**src/rtl/ili934x_pkg.sv**
```systemverilog
// Shared types and opcodes for the ILI934x command/data generators.
package ili934x_pkg;

  typedef struct packed {
    logic       is_cmd;
    logic [7:0] data;
  } wr_item_t;

  localparam logic [7:0] ILI_CASET = 8'h2A;
  localparam logic [7:0] ILI_PASET = 8'h2B;
  localparam logic [7:0] ILI_RAMWR = 8'h2C;

  // Index of the RAMWR step in the 11-item window header.
  localparam logic [3:0] HDR_LAST = 4'd10;

  typedef enum logic [2:0] {
    IDLE,
    ERR,
    HDR,
    PIX,
    DRAIN
  } blit_state_e;

endpackage

```
**src/rtl/ili934x_item_slot.sv**
```systemverilog
// One-entry registered valid/ready output stage. The producer may only load
// when loadable is high, so a stalled item never changes under the consumer.
module ili934x_item_slot
  import ili934x_pkg::*;
(
  input  logic     clk,
  input  logic     rst,
  input  logic     load,
  input  wr_item_t load_item,
  output logic     loadable,
  output logic     item_valid,
  output wr_item_t item,
  input  logic     item_ready
);

  assign loadable = !item_valid || item_ready;

  // NOTE: sequential state uses non-blocking assignments so every flop samples pre-edge values.
  always_ff @(posedge clk) begin
    if (rst) begin
      item_valid <= 1'b0;
      item       <= '0;
    end else if (load && loadable) begin
      item_valid <= 1'b1;
      item       <= load_item;
    end else if (item_ready) begin
      item_valid <= 1'b0;
    end
  end

endmodule

```
**src/rtl/ili934x_win_blit.sv**
```systemverilog
// Window blit controller: CASET/PASET/RAMWR header then width*height pixels, MSB first.
// Define ILI934X_BLIT_FILL_EN to add fill_mode/fill_color (internally generated solid fill).
module ili934x_win_blit
  import ili934x_pkg::*;
#(
  parameter int         BYTES_PER_PIX = 2,
  parameter int         PIX_CNT_W     = 17,
  parameter logic [7:0] CMD_CASET     = ILI_CASET,
  parameter logic [7:0] CMD_PASET     = ILI_PASET,
  parameter logic [7:0] CMD_RAMWR     = ILI_RAMWR
) (
  input  logic                       clk,
  input  logic                       rst,
  input  logic                       blit_start,
  input  logic [15:0]                win_x0,
  input  logic [15:0]                win_y0,
  input  logic [15:0]                win_x1,
  input  logic [15:0]                win_y1,
  input  logic                       abort,
  input  logic [8*BYTES_PER_PIX-1:0] pix_data,
  input  logic                       pix_valid,
  output logic                       pix_ready,
`ifdef ILI934X_BLIT_FILL_EN
  input  logic                       fill_mode,
  input  logic [8*BYTES_PER_PIX-1:0] fill_color,
`endif
  output logic                       item_valid,
  output wr_item_t                   item,
  input  logic                       item_ready,
  output logic                       busy,
  output logic                       done,
  output logic                       err,
  output logic                       aborted,
  output logic [PIX_CNT_W:0]         pix_left
);

  localparam int          PW        = 8 * BYTES_PER_PIX;
  localparam logic [33:0] MAX_AREA  = 34'd1 << PIX_CNT_W;
  localparam logic [1:0]  LAST_BYTE = 2'(BYTES_PER_PIX - 1);

  if (BYTES_PER_PIX != 2 && BYTES_PER_PIX != 3) begin : g_bpp_check
    $error("ili934x_win_blit: BYTES_PER_PIX must be 2 or 3");
  end

  blit_state_e          state_q, state_d;
  logic [3:0]           hdr_idx_q, hdr_idx_d;
  logic [1:0]           byte_idx_q, byte_idx_d;
  logic [PW-1:0]        shift_q, shift_d;
  logic [PIX_CNT_W:0]   pix_left_q, pix_left_d;
  logic                 abort_pend_q, abort_pend_d;
  logic                 done_q, done_d;
  logic                 aborted_q, aborted_d;
  logic [15:0]          x0_q, y0_q, x1_q, y1_q;
  logic                 latch_win;

  logic                 slot_load, slot_loadable;
  wr_item_t             slot_item, hdr_item;

  logic [16:0]          win_w, win_h;
  logic [33:0]          win_area;
  logic                 win_bad;

  logic [PW-1:0]        src_word;
  logic                 src_valid, ext_src;
  logic                 can_take, take;

  // Width/height are one wider than the coordinates so a full 65536 span fits.
  always_comb begin
    win_w    = {1'b0, win_x1} - {1'b0, win_x0} + 17'd1;
    win_h    = {1'b0, win_y1} - {1'b0, win_y0} + 17'd1;
    win_area = {17'd0, win_w} * {17'd0, win_h};
    win_bad  = (win_x1 < win_x0) || (win_y1 < win_y0) || (win_area > MAX_AREA);
  end

`ifdef ILI934X_BLIT_FILL_EN
  logic          fill_q;
  logic [PW-1:0] color_q;

  always_ff @(posedge clk) begin
    if (rst) begin
      fill_q  <= 1'b0;
      color_q <= '0;
    end else if (latch_win) begin
      fill_q  <= fill_mode;
      color_q <= fill_color;
    end
  end

  assign src_word  = fill_q ? color_q : pix_data;
  assign src_valid = fill_q || pix_valid;
  assign ext_src   = !fill_q;
`else
  assign src_word  = pix_data;
  assign src_valid = pix_valid;
  assign ext_src   = 1'b1;
`endif

  ili934x_item_slot u_slot (
    .clk        (clk),
    .rst        (rst),
    .load       (slot_load),
    .load_item  (slot_item),
    .loadable   (slot_loadable),
    .item_valid (item_valid),
    .item       (item),
    .item_ready (item_ready)
  );

  // Step 0 (CASET) is loaded straight from IDLE so the first item appears one cycle after start.
  always_comb begin
    hdr_item = '0;
    case (hdr_idx_q)
      4'd0:    hdr_item = '{is_cmd: 1'b1, data: CMD_CASET};
      4'd1:    hdr_item = '{is_cmd: 1'b0, data: x0_q[15:8]};
      4'd2:    hdr_item = '{is_cmd: 1'b0, data: x0_q[7:0]};
      4'd3:    hdr_item = '{is_cmd: 1'b0, data: x1_q[15:8]};
      4'd4:    hdr_item = '{is_cmd: 1'b0, data: x1_q[7:0]};
      4'd5:    hdr_item = '{is_cmd: 1'b1, data: CMD_PASET};
      4'd6:    hdr_item = '{is_cmd: 1'b0, data: y0_q[15:8]};
      4'd7:    hdr_item = '{is_cmd: 1'b0, data: y0_q[7:0]};
      4'd8:    hdr_item = '{is_cmd: 1'b0, data: y1_q[15:8]};
      4'd9:    hdr_item = '{is_cmd: 1'b0, data: y1_q[7:0]};
      4'd10:   hdr_item = '{is_cmd: 1'b1, data: CMD_RAMWR};
      default: hdr_item = '0;
    endcase
  end

  assign can_take  = (state_q == PIX) && (byte_idx_q == 2'd0) && slot_loadable &&
                     !abort_pend_q && (pix_left_q != '0);
  assign take      = can_take && src_valid;
  assign pix_ready = can_take && ext_src;

  // NOTE: every always_comb output gets a default first; otherwise a missed branch infers a latch.
  always_comb begin
    state_d      = state_q;
    hdr_idx_d    = hdr_idx_q;
    byte_idx_d   = byte_idx_q;
    shift_d      = shift_q;
    pix_left_d   = pix_left_q;
    abort_pend_d = abort_pend_q;
    done_d       = 1'b0;
    aborted_d    = 1'b0;
    latch_win    = 1'b0;
    slot_load    = 1'b0;
    slot_item    = '0;

    case (state_q)
      IDLE: begin
        pix_left_d   = '0;
        abort_pend_d = 1'b0;
        byte_idx_d   = 2'd0;
        if (blit_start) begin
          if (win_bad) begin
            state_d = ERR;
          end else begin
            latch_win  = 1'b1;
            slot_load  = 1'b1;
            slot_item  = '{is_cmd: 1'b1, data: CMD_CASET};
            hdr_idx_d  = 4'd1;
            pix_left_d = win_area[PIX_CNT_W:0];
            state_d    = HDR;
          end
        end
      end

      ERR: state_d = IDLE;

      HDR: begin
        if (slot_loadable) begin
          slot_load = 1'b1;
          slot_item = hdr_item;
          hdr_idx_d = hdr_idx_q + 4'd1;
          if (abort) begin
            abort_pend_d = 1'b1;
            state_d      = DRAIN;
          end else if (hdr_idx_q == HDR_LAST) begin
            state_d = PIX;
          end
        end
      end

      PIX: begin
        if (abort) abort_pend_d = 1'b1;
        if (byte_idx_q == 2'd0) begin
          if (abort_pend_q || pix_left_q == '0) begin
            state_d = DRAIN;
          end else if (take) begin
            slot_load  = 1'b1;
            slot_item  = '{is_cmd: 1'b0, data: src_word[PW-1 -: 8]};
            shift_d    = src_word << 8;
            byte_idx_d = 2'd1;
            pix_left_d = pix_left_q - {{PIX_CNT_W{1'b0}}, 1'b1};
          end
        end else if (slot_loadable) begin
          // Remaining bytes of the current pixel go out regardless of abort.
          slot_load = 1'b1;
          slot_item = '{is_cmd: 1'b0, data: shift_q[PW-1 -: 8]};
          shift_d   = shift_q << 8;
          if (byte_idx_q == LAST_BYTE) begin
            byte_idx_d = 2'd0;
            if (pix_left_q == '0 || abort_pend_q || abort) state_d = DRAIN;
          end else begin
            byte_idx_d = byte_idx_q + 2'd1;
          end
        end
      end

      DRAIN: begin
        if (slot_loadable) begin
          state_d    = IDLE;
          done_d     = !abort_pend_q;
          aborted_d  = abort_pend_q;
          pix_left_d = '0;
        end
      end

      default: state_d = IDLE;
    endcase
  end

  always_ff @(posedge clk) begin
    if (rst) begin
      state_q      <= IDLE;
      hdr_idx_q    <= '0;
      byte_idx_q   <= '0;
      shift_q      <= '0;
      pix_left_q   <= '0;
      abort_pend_q <= 1'b0;
      done_q       <= 1'b0;
      aborted_q    <= 1'b0;
      x0_q         <= '0;
      y0_q         <= '0;
      x1_q         <= '0;
      y1_q         <= '0;
    end else begin
      state_q      <= state_d;
      hdr_idx_q    <= hdr_idx_d;
      byte_idx_q   <= byte_idx_d;
      shift_q      <= shift_d;
      pix_left_q   <= pix_left_d;
      abort_pend_q <= abort_pend_d;
      done_q       <= done_d;
      aborted_q    <= aborted_d;
      if (latch_win) begin
        x0_q <= win_x0;
        y0_q <= win_y0;
        x1_q <= win_x1;
        y1_q <= win_y1;
      end
    end
  end

  assign busy     = (state_q == HDR) || (state_q == PIX) || (state_q == DRAIN);
  assign err      = (state_q == ERR);
  assign done     = done_q;
  assign aborted  = aborted_q;
  assign pix_left = pix_left_q;

endmodule

```
**config.mk**
```make
export PLATFORM = asap7
export DESIGN_NAME = ili934x_win_blit
export DESIGN_NICKNAME = d
export VERILOG_FILES = /design/src/rtl/ili934x_pkg.sv /design/src/rtl/ili934x_item_slot.sv /design/src/rtl/ili934x_win_blit.sv
export SDC_FILE = /design/constraint.sdc
export NUM_CORES = 1
export LEC_CHECK = 0
export BUFFER_PORTS_ARGS = -buffer_cell BUFx3_ASAP7_75t_R
export CORE_AREA = 2 2 21 28.7
export CORNER = WC
export DETAILED_ROUTE_END_ITERATION = 7
export DIE_AREA = 0 0 23 30.7
export PLACE_DENSITY_LB_ADDON = 0.15
export SETUP_SLACK_MARGIN = 50.0
export SLEW_MARGIN = 20
export SYNTH_ARGS = -nofsm -noshare
export SYNTH_HDL_FRONTEND = slang
export SYNTH_HIERARCHICAL = 1
export SYNTH_MINIMUM_KEEP_SIZE = 0
export SYNTH_SLANG_ARGS = --single-unit
```
**constraint.sdc**
```tcl
# times in ps, capacitances in fF
create_clock -name clk -period 6630 [get_ports clk]
set_input_delay 994.5 -clock clk [delete_from_list [all_inputs] [get_ports clk]]
set_output_delay 994.5 -clock clk [all_outputs]
set_load 10 [all_outputs]
```
==> impl_metrics.ini, run 1 <==
[outcome]
outcome = complete, no violations

[sta]
fin_crit_sh = 0.506
hold_viol_final = 0
setup_tns_ps = 0
post-route-min-period_ps = 3357
fmax_ghz = 0.298
worst_pin_slew_ps = 261
clock_skew_ps = 8.35
slew_headroom = 0.185
final_max_slew_viol_count = 0
rsz0062_at_grt = false
setup_viol = 0

[synthesis]
synthesis.nets = 2774
synthCells = 2451
synth_warnings = 33
ys_types = 48
synth-main-ff-cell = DFFHQNx1
synth_area_leader_cell = FAx1
syn_area_per_cell_um2 = 0.112
syn_area_um2 = 273
synth.yosys.seq_area_share = 0.119
synth_area_leaders = FAx1 (18%), DFFHQNx1 (12%), INVx1 (8.0%), AND2x2 (7.7%), NAND2x1 (6.6%)
synth_top_area_frac = 0.177
synthArstFlopShare = 0
synth-seq-cells = 112

[grt]
overflow = 0
globalRouteTotalUtil = 0.110
grt_max_degree = 79
grt_pass1_wl_um = 10000
grt_pass1_vias = 19100

[detailed_routing]
wire_per_inst_um = 2.39
antenna_left = 0
vias = 19800
dr.pass1.iters = 4
drt_iter0_drc = 534
wirelength_um = 6430
viasPerCell = 7.35
drcViolationCount = 0

[clock_network]
clock_path_buffers = 2
cts-root-buf = BUFx8
tritoncts = built
htree_num_levels = 3
ctsHoldBuffers = 0
cts_sinks = 112
cts_inserted_buffers = 9
postCtsResizedCells = 0
clk_latency_ps = 85
clk_pin_slew_ps = 33
cts_setup_buffers = 0

[setup_path]
crit_path_top_delay_cell = FAx1
crit_path_max_incr_delay_ps = 188
cpMostUsedCell = FAx1
cp-start-kind = primary input
rrSetupSlack_ps = 5615
arrival_ps = 3434
end_kind = register
crit_fanout = 78
cp_top_family = adder cells
path_class = in -> reg
critPathBufInv = 7
required_ps = 6707

[cells_and_area]
num_antenna_cells = 0
fillers = 2860
nNetsFinal = 2814
area_growth_pct = 4.66
drive_gt1_frac = 0.358

[placed_design]
hpwlAfterDp_um = 5380
gp_congestion = 0.614
port_buffers = 118

[die]
dieWidth_um = 23
dieArea_um2 = 706
core_area_um2 = 500
start_util = 0.547
row_count = 98
dieHeight_um = 30.7
ios = 119

[flow_run]
maxCapViolCount = 0

[hold_path]
hold_class = reg -> reg
cells by family after synthesis:
| kind of cell | count (synthesis) | synth area share |
|---|---|---|
| AO/OA/AOI/OAI | 447 | 0.196 |
| buffers and inverters | 607 | 0.110 |
| adder cells (fa/ha/maj) | 277 | 0.196 |
| AND/OR/NAND/NOR | 823 | 0.269 |
| XOR/XNOR | 185 | 0.109 |
| flip-flops | 112 | 0.119 |
flip-flops by register name (all words and copies together) (netlist names), 2 cells and up:
| signal | cells |
|---|---|
| y0_q | 16 |
| hdr_idx_q | 4 |
| shift_q | 8 |
| byte_idx_q | 2 |
| x1_q | 16 |
| u_slot/item | 9 |
| pix_left | 18 |
| x0_q | 16 |
| state_q | 3 |
| y1_q | 16 |
through the flow:
stage	cells	util	hold slack, ps	instance area [µm²]	setup slack (ps)
global placement	2663	0.563	93.3	282	3236
CTS	2686	0.570	96.7	285	3294
finish	2692	0.572	95.9	286	3273
detailed placement	2670	0.564	95.8	282	3209
floorplan	2451	-	89.9	273	3456
global route	2692	0.572	100	286	3192
metal layers:
layer  track usage  part of all wire  vias up  wire length, µm
M1               -                 -     7312                -
M2           0.215              0.31    11400             2010
M3           0.265              0.57      982             3690
M4          0.0153             0.074      120              476
M5          0.0298             0.040        0              255
M6               0                 0        0                0
M7               0                 0        -                0
cells in the mapped netlist (all sizes together) (71+ instances only):
master and instances:
NAND2 206, XOR2 71, XNOR2 114, BUF 108
INV 499, FA 237, DFFHQN 112, AND2 240
OR2 114, NOR2 87, AOI21 91, AO21 86
cells in the final DEF (no fill, tap or decap), types with 4 or more instances in the layout:
cell type    n
OAI22x1      8
AND2x2     240
OA222x2     12
XNOR2x1      4
AOI21x1     91
AOI22x1      4
BUFx8        9
XNOR2x2    110
AO221x1     10
INVx1      498
AO22x1       8
OR3x1       59
BUFx3      118
OA211x2     69
AND3x1      64
OR5x1        6
AO211x2      5
OR4x1       15
BUFx2       13
MAJx2       40
OR2x2      113
NAND2x1    206
OA21x2      60
AND4x1      14
NOR2x1      87
OAI21x1     30
AO32x1      19
XOR2x2      70
FAx1       237
NOR3x1       6
DFFHQNx1   112
AO21x1      86
AO31x2       4
AND5x1       7
AOI211x1    26
OA22x2       7
worst paths after layout:
path                  from              to  depth (start not counted)
max reg2reg    pix_left[0]  u_slot/item[2]                         18
min reg2reg  byte_idx_q[1]   byte_idx_q[1]                          1
min          byte_idx_q[1]   byte_idx_q[1]                          1
max              win_y1[2]        y1_q[10]                         37
layout make-up:
class	instances	area (µm²)	area share
multi-input cells	1732	211	0.736
flip-flops and latches	112	32.7	0.114
inverters	499	21.8	0.0763
repair buffers	137	12.6	0.0440
well taps	196	5.72	0.0200
clock buffers	10	1.65	0.00576
clock inverters	6	1.08	0.00377
Power of run 1 is not shown: default switching activity piles up to over one toggle a cycle in this logic, so the estimate is an artifact.
==> run 2: changes to the inputs <==
clock period = 2760 ps   (was 6630 ps; I/O delays follow)
==> run 2 against run 1 <==
- clock skew shrank 2.2 ps
- sequential share of layout area hardly changed
- sequential cell count did not move
- design area up 0.33%
- die area is the same
- critical path depth rose by 2
- global-route usage grew 0.26 points
- non-clock buffer count up 2
==> impl_metrics.ini, run 2 (synthesis gave the netlist of run 1 again) <==
[outcome]
outcome = complete, no violations

[clock_network]
htree_num_levels = 3
clk_latency_ps = 84
clock_path_buffers = 2
cts_sinks = 112
ctsHoldBuffers = 0
tritoncts = built
cts_inserted_buffers = 9
cts-root-buf = BUFx8
clk_pin_slew_ps = 31

[cells_and_area]
largest_reg_flops = 18
area_growth_pct = 5.00
most-common-layout-cells = INVx1 (498), AND2x2 (240), FAx1 (237), NAND2x1 (206), BUFx3 (118)
fillers = 2854
drive_gt1_frac = 0.358
nNetsFinal = 2816
num_antenna_cells = 0
layout.cells.most_common = INVx1

[sta]
finalWorstSetupSlack_ps = 165
fin_crit_sh = 0.940
hold_viol_final = 0
final_max_slew_viol_count = 0
worst_pin_slew_ps = 241
rsz0062_at_grt = false
setup_tns_ps = 0
whs_ps = 96.7
setup_viol = 0
clock_skew_ps = 6.11
post-route-min-period_ps = 2595
slew_headroom = 0.247
fmax_ghz = 0.385

[setup_path]
critPathBufInv = 12
rrSetupSlack_ps = 1753
cp-start-kind = primary input
crit_path_top_delay_cell = FAx1
r2r_start = pix_left[0]
path_class = in -> reg
crit_path_max_incr_delay_ps = 141
arrival_ps = 2655
cp_top_family = adder cells
end_kind = register
crit_fanout = 48
required_ps = 2820
cpMostUsedCell = INVx1
worstRegToRegCells = 18
rr_endpoint = u_slot/item[2]

[detailed_routing]
drcViolationCount = 0
drt_iter0_drc = 521
wl_m3_um = 3730
m4_length_um = 583
wire_per_inst_um = 2.47
wirelength_um = 6640
vias = 20100
antenna_left = 0
dr.pass1.iters = 4
wl_m2_um = 2020
viasPerCell = 7.45

[die]
dieArea_um2 = 706
ios = 119
dieHeight_um = 30.7
dieWidth_um = 23
core_area_um2 = 500
row_count = 98
start_util = 0.547

[placed_design]
port_buffers = 118
post-place-ws_ps = 68.6
gp_congestion = 0.626
hpwlAfterDp_um = 5500

[hold_path]
hold_class = reg -> reg
holdPathStages = 1
whs_endpoint = byte_idx_q[1]
hold_path_startpoint = byte_idx_q[1]

[grt]
globalRouteTotalUtil = 0.112
grt_pass1_vias = 19300
grt_max_degree = 85
overflow = 0
grt_pass1_wl_um = 10200

[flow_run]
maxCapViolCount = 0
==> run 2: cell types whose count changed in the layout (fill, tap and decap cells not counted), sizes merged <==
cell,delta
BUF,+2
INV,-1
==> run 2: final cells by class <==
class	instances	area, µm²	share of cell area
clock buffer	10	2.01	0.00701
tap	196	5.72	0.0199
sequential	112	32.7	0.114
inverter	499	21.8	0.0761
clock inverter	5	0.991	0.00345
multi-input combinational	1732	211	0.734
timing repair buffer	139	13.3	0.0462
==> run 2: metal layers <==
metal | vias up | GRT usage
M5 | 2 | 0.0377
M3 | 1111 | 0.265
M4 | 151 | 0.0194
M2 | 11500 | 0.217
M1 | 7308 | -
M6 | 0 | 0
M7 | - | 0
==> run 2: repair_timing <==
| action | CTS | global route |
|---|---|---|
| setup buffers | 0 | 0 |
| endpoints found under the setup margin | 0 | 2 |
| resized for setup | 0 | 0 |
==> run 2: how the worst max path moves through the flow <==
stage,slack [ps],start,endpoint,depth (start not counted)
after floorplan,166,win_y1[2],u_slot/item[1],41
after global placement,78,win_x0[2],u_slot/item[1],37
after detailed placement,69,win_x0[2],u_slot/item[3],37
after CTS,156,win_x0[2],u_slot/item[3],37
after global routing,50,win_y1[2],u_slot/item[3],39
final,165,win_y1[2],u_slot/item[3],39
==> run 2: through the flow <==
| stage | cells | area [µm²] | util |
|---|---|---|---|
| after detailed placement | 2672 | 282 | 0.565 |
| after global routing | 2693 | 287 | 0.574 |
| after CTS | 2687 | 285 | 0.571 |
| after floorplan | 2451 | 273 | - |
| final | 2693 | 287 | 0.574 |
| after global placement | 2670 | 282 | 0.564 |
Power of run 2 is left out for the same reason.
==> run 3: changes to the inputs <==
CORE_AREA = 2 2 21.4 29.3   (was 2 2 21 28.7)
DIE_AREA = 0 0 23.4 31.3   (was 0 0 23 30.7)
SYNTH_HIERARCHICAL = default   (was 1)
SYNTH_MINIMUM_KEEP_SIZE = default   (was 0)
==> run 3 against run 2 <==
- setup slack gained 38 ps
- critical path type unchanged
- clock skew grew 0.77 ps
- largest cell class unchanged
- fmax grew 1.5%
- critical path depth shrank 1
- routed wire length grew 8.0%
- clock-buffer cell count grew 2
- die area grew 3.7%
==> impl_metrics.ini, run 3 <==
[sta]
hold_viol_final = 0
rsz0062_at_grt = false
fmax_ghz = 0.391
worst_pin_slew_ps = 257
setup_viol = 0
final_max_slew_viol_count = 0
clock_skew_ps = 6.88
fin_crit_sh = 0.927
post-route-min-period_ps = 2558
setup_tns_ps = 0
slew_headroom = 0.196

[synthesis]
synth_warnings = 1
synth-seq-cells = 112
synthesis.nets = 2811
ys_types = 46
syn_area_per_cell_um2 = 0.115
synth_area_leaders = FAx1 (17%), DFFHQNx1 (11%), INVx1 (7.7%), XNOR2x2 (7.1%), AND2x2 (6.7%)
synth.yosys.seq_area_share = 0.114
synth-main-ff-cell = DFFHQNx1
synthArstFlopShare = 0
synth_area_leader_cell = FAx1
syn_area_um2 = 285
synth_top_area_frac = 0.168
yosysMostFrequentCell = INVx1
synthTopCellsByCount = INVx1 (502), FAx1 (235), AND2x2 (218)
synthCells = 2490

[detailed_routing]
vias = 21300
viasPerCell = 7.80
antenna_left = 0
wirelength_um = 7170
drcViolationCount = 0
wire_per_inst_um = 2.63
dr.pass1.iters = 5
drt_iter0_drc = 570

[cells_and_area]
finish.instance_area_um2 = 296
drive_gt1_frac = 0.342
layout.cells.non_filler = 2727
num_antenna_cells = 0
layout.cells.most_common = INVx1
area_growth_pct = 3.86
most-common-layout-cells = INVx1 (501), FAx1 (235), AND2x2 (218), XNOR2x2 (126)
nNetsFinal = 2844
largest_reg_flops = 18

[die]
dieHeight_um = 31.3
core_area_um2 = 522
ios = 119
row_count = 100
start_util = 0.547
dieWidth_um = 23.4
dieArea_um2 = 732

[clock_network]
tritoncts = built
postCtsResizedCells = 0
clk_pin_slew_ps = 33
cts_inserted_buffers = 9
htree_num_levels = 3
clk_latency_ps = 84
cts-root-buf = BUFx8
cts_sinks = 112
ctsHoldBuffers = 0
cts_setup_buffers = 0
clock_path_buffers = 2

[setup_path]
required_ps = 2811
cp-start-kind = primary input
crit_path_max_incr_delay_ps = 146
path_class = in -> reg
end_kind = register
arrival_ps = 2609
crit_fanout = 22
crit_path_top_delay_cell = FAx1

[placed_design]
port_buffers = 118
dp_cells = 2707
hpwlAfterDp_um = 5930
dpl-instance-area_um2 = 293
gp_congestion = 0.619

[grt]
grt_max_degree = 85
grt_pass1_wl_um = 11100
grt_pass1_vias = 20600
overflow = 0
globalRouteTotalUtil = 0.117

[outcome]
outcome = complete, no violations

[hold_path]
hold_class = reg -> reg

[flow_run]
maxCapViolCount = 0
==> run 3: path summary, 6_finish.rpt <==
kind / startpoint / endpoint / slack (ps) / depth (start not counted)
max: win_y0[3] / x0_q[6] / 202 / 38
min: y1_q[4] / y1_q[4] / 87 / 1
max reg2reg: pix_left[0] / u_slot.item[8] / 1733 / 16
min reg2reg: y1_q[4] / y1_q[4] / 87 / 1
==> run 3: metal layers <==
layer,track usage,routed length [µm],up-vias
M6,0,4,0
M2,0.227,2200,12200
M3,0.275,4000,1267
M7,0,0,-
M4,0.0216,630,164
M1,-,-,7647
M5,0.0379,335,2
==> run 3: critical path: cells and delay by family <==
kind / cells / cell delay (ps)
AO/OA/AOI/OAI: 9 / 384
XOR/XNOR: 1 / 76
adder cells (fa/ha/maj): 6 / 639
buffers and inverters: 10 / 400
AND/OR/NAND/NOR: 12 / 668
==> run 3: stage by stage <==
step / hold slack [ps] / util / setup slack [ps]
floorplan: 81.6 / - / 322
global placement: 84.8 / 0.560 / 167
detailed placement: 86.6 / 0.561 / 101
CTS: 87.9 / 0.567 / 192
global route: 89.9 / 0.568 / 127
finish: 87.3 / 0.568 / 202
==> run 3: cell families (layout without fill, tap and decap cells) <==
kind of cell             after synthesis  in the layout  share of synthesized area
AO/OA/AOI/OAI                        452            452                      0.205
XOR/XNOR                             205            205                      0.116
adder cells (fa/ha/maj)              272            272                      0.185
buffers and inverters                626            663                      0.114
flip-flops                           112            112                      0.114
AND/OR/NAND/NOR                      823            823                      0.266
==> run 3: cell type report <==
cell class,instances,area [µm²]
clock buffers,12,2.52
clock inverters,3,0.539
fillers,2955,226
inverters,502,22.0
multi-input cells,1752,220
flip-flops and latches,112,32.7
well taps,200,5.83
repair buffers,146,12.8
Power of run 3 is left out for the same reason.
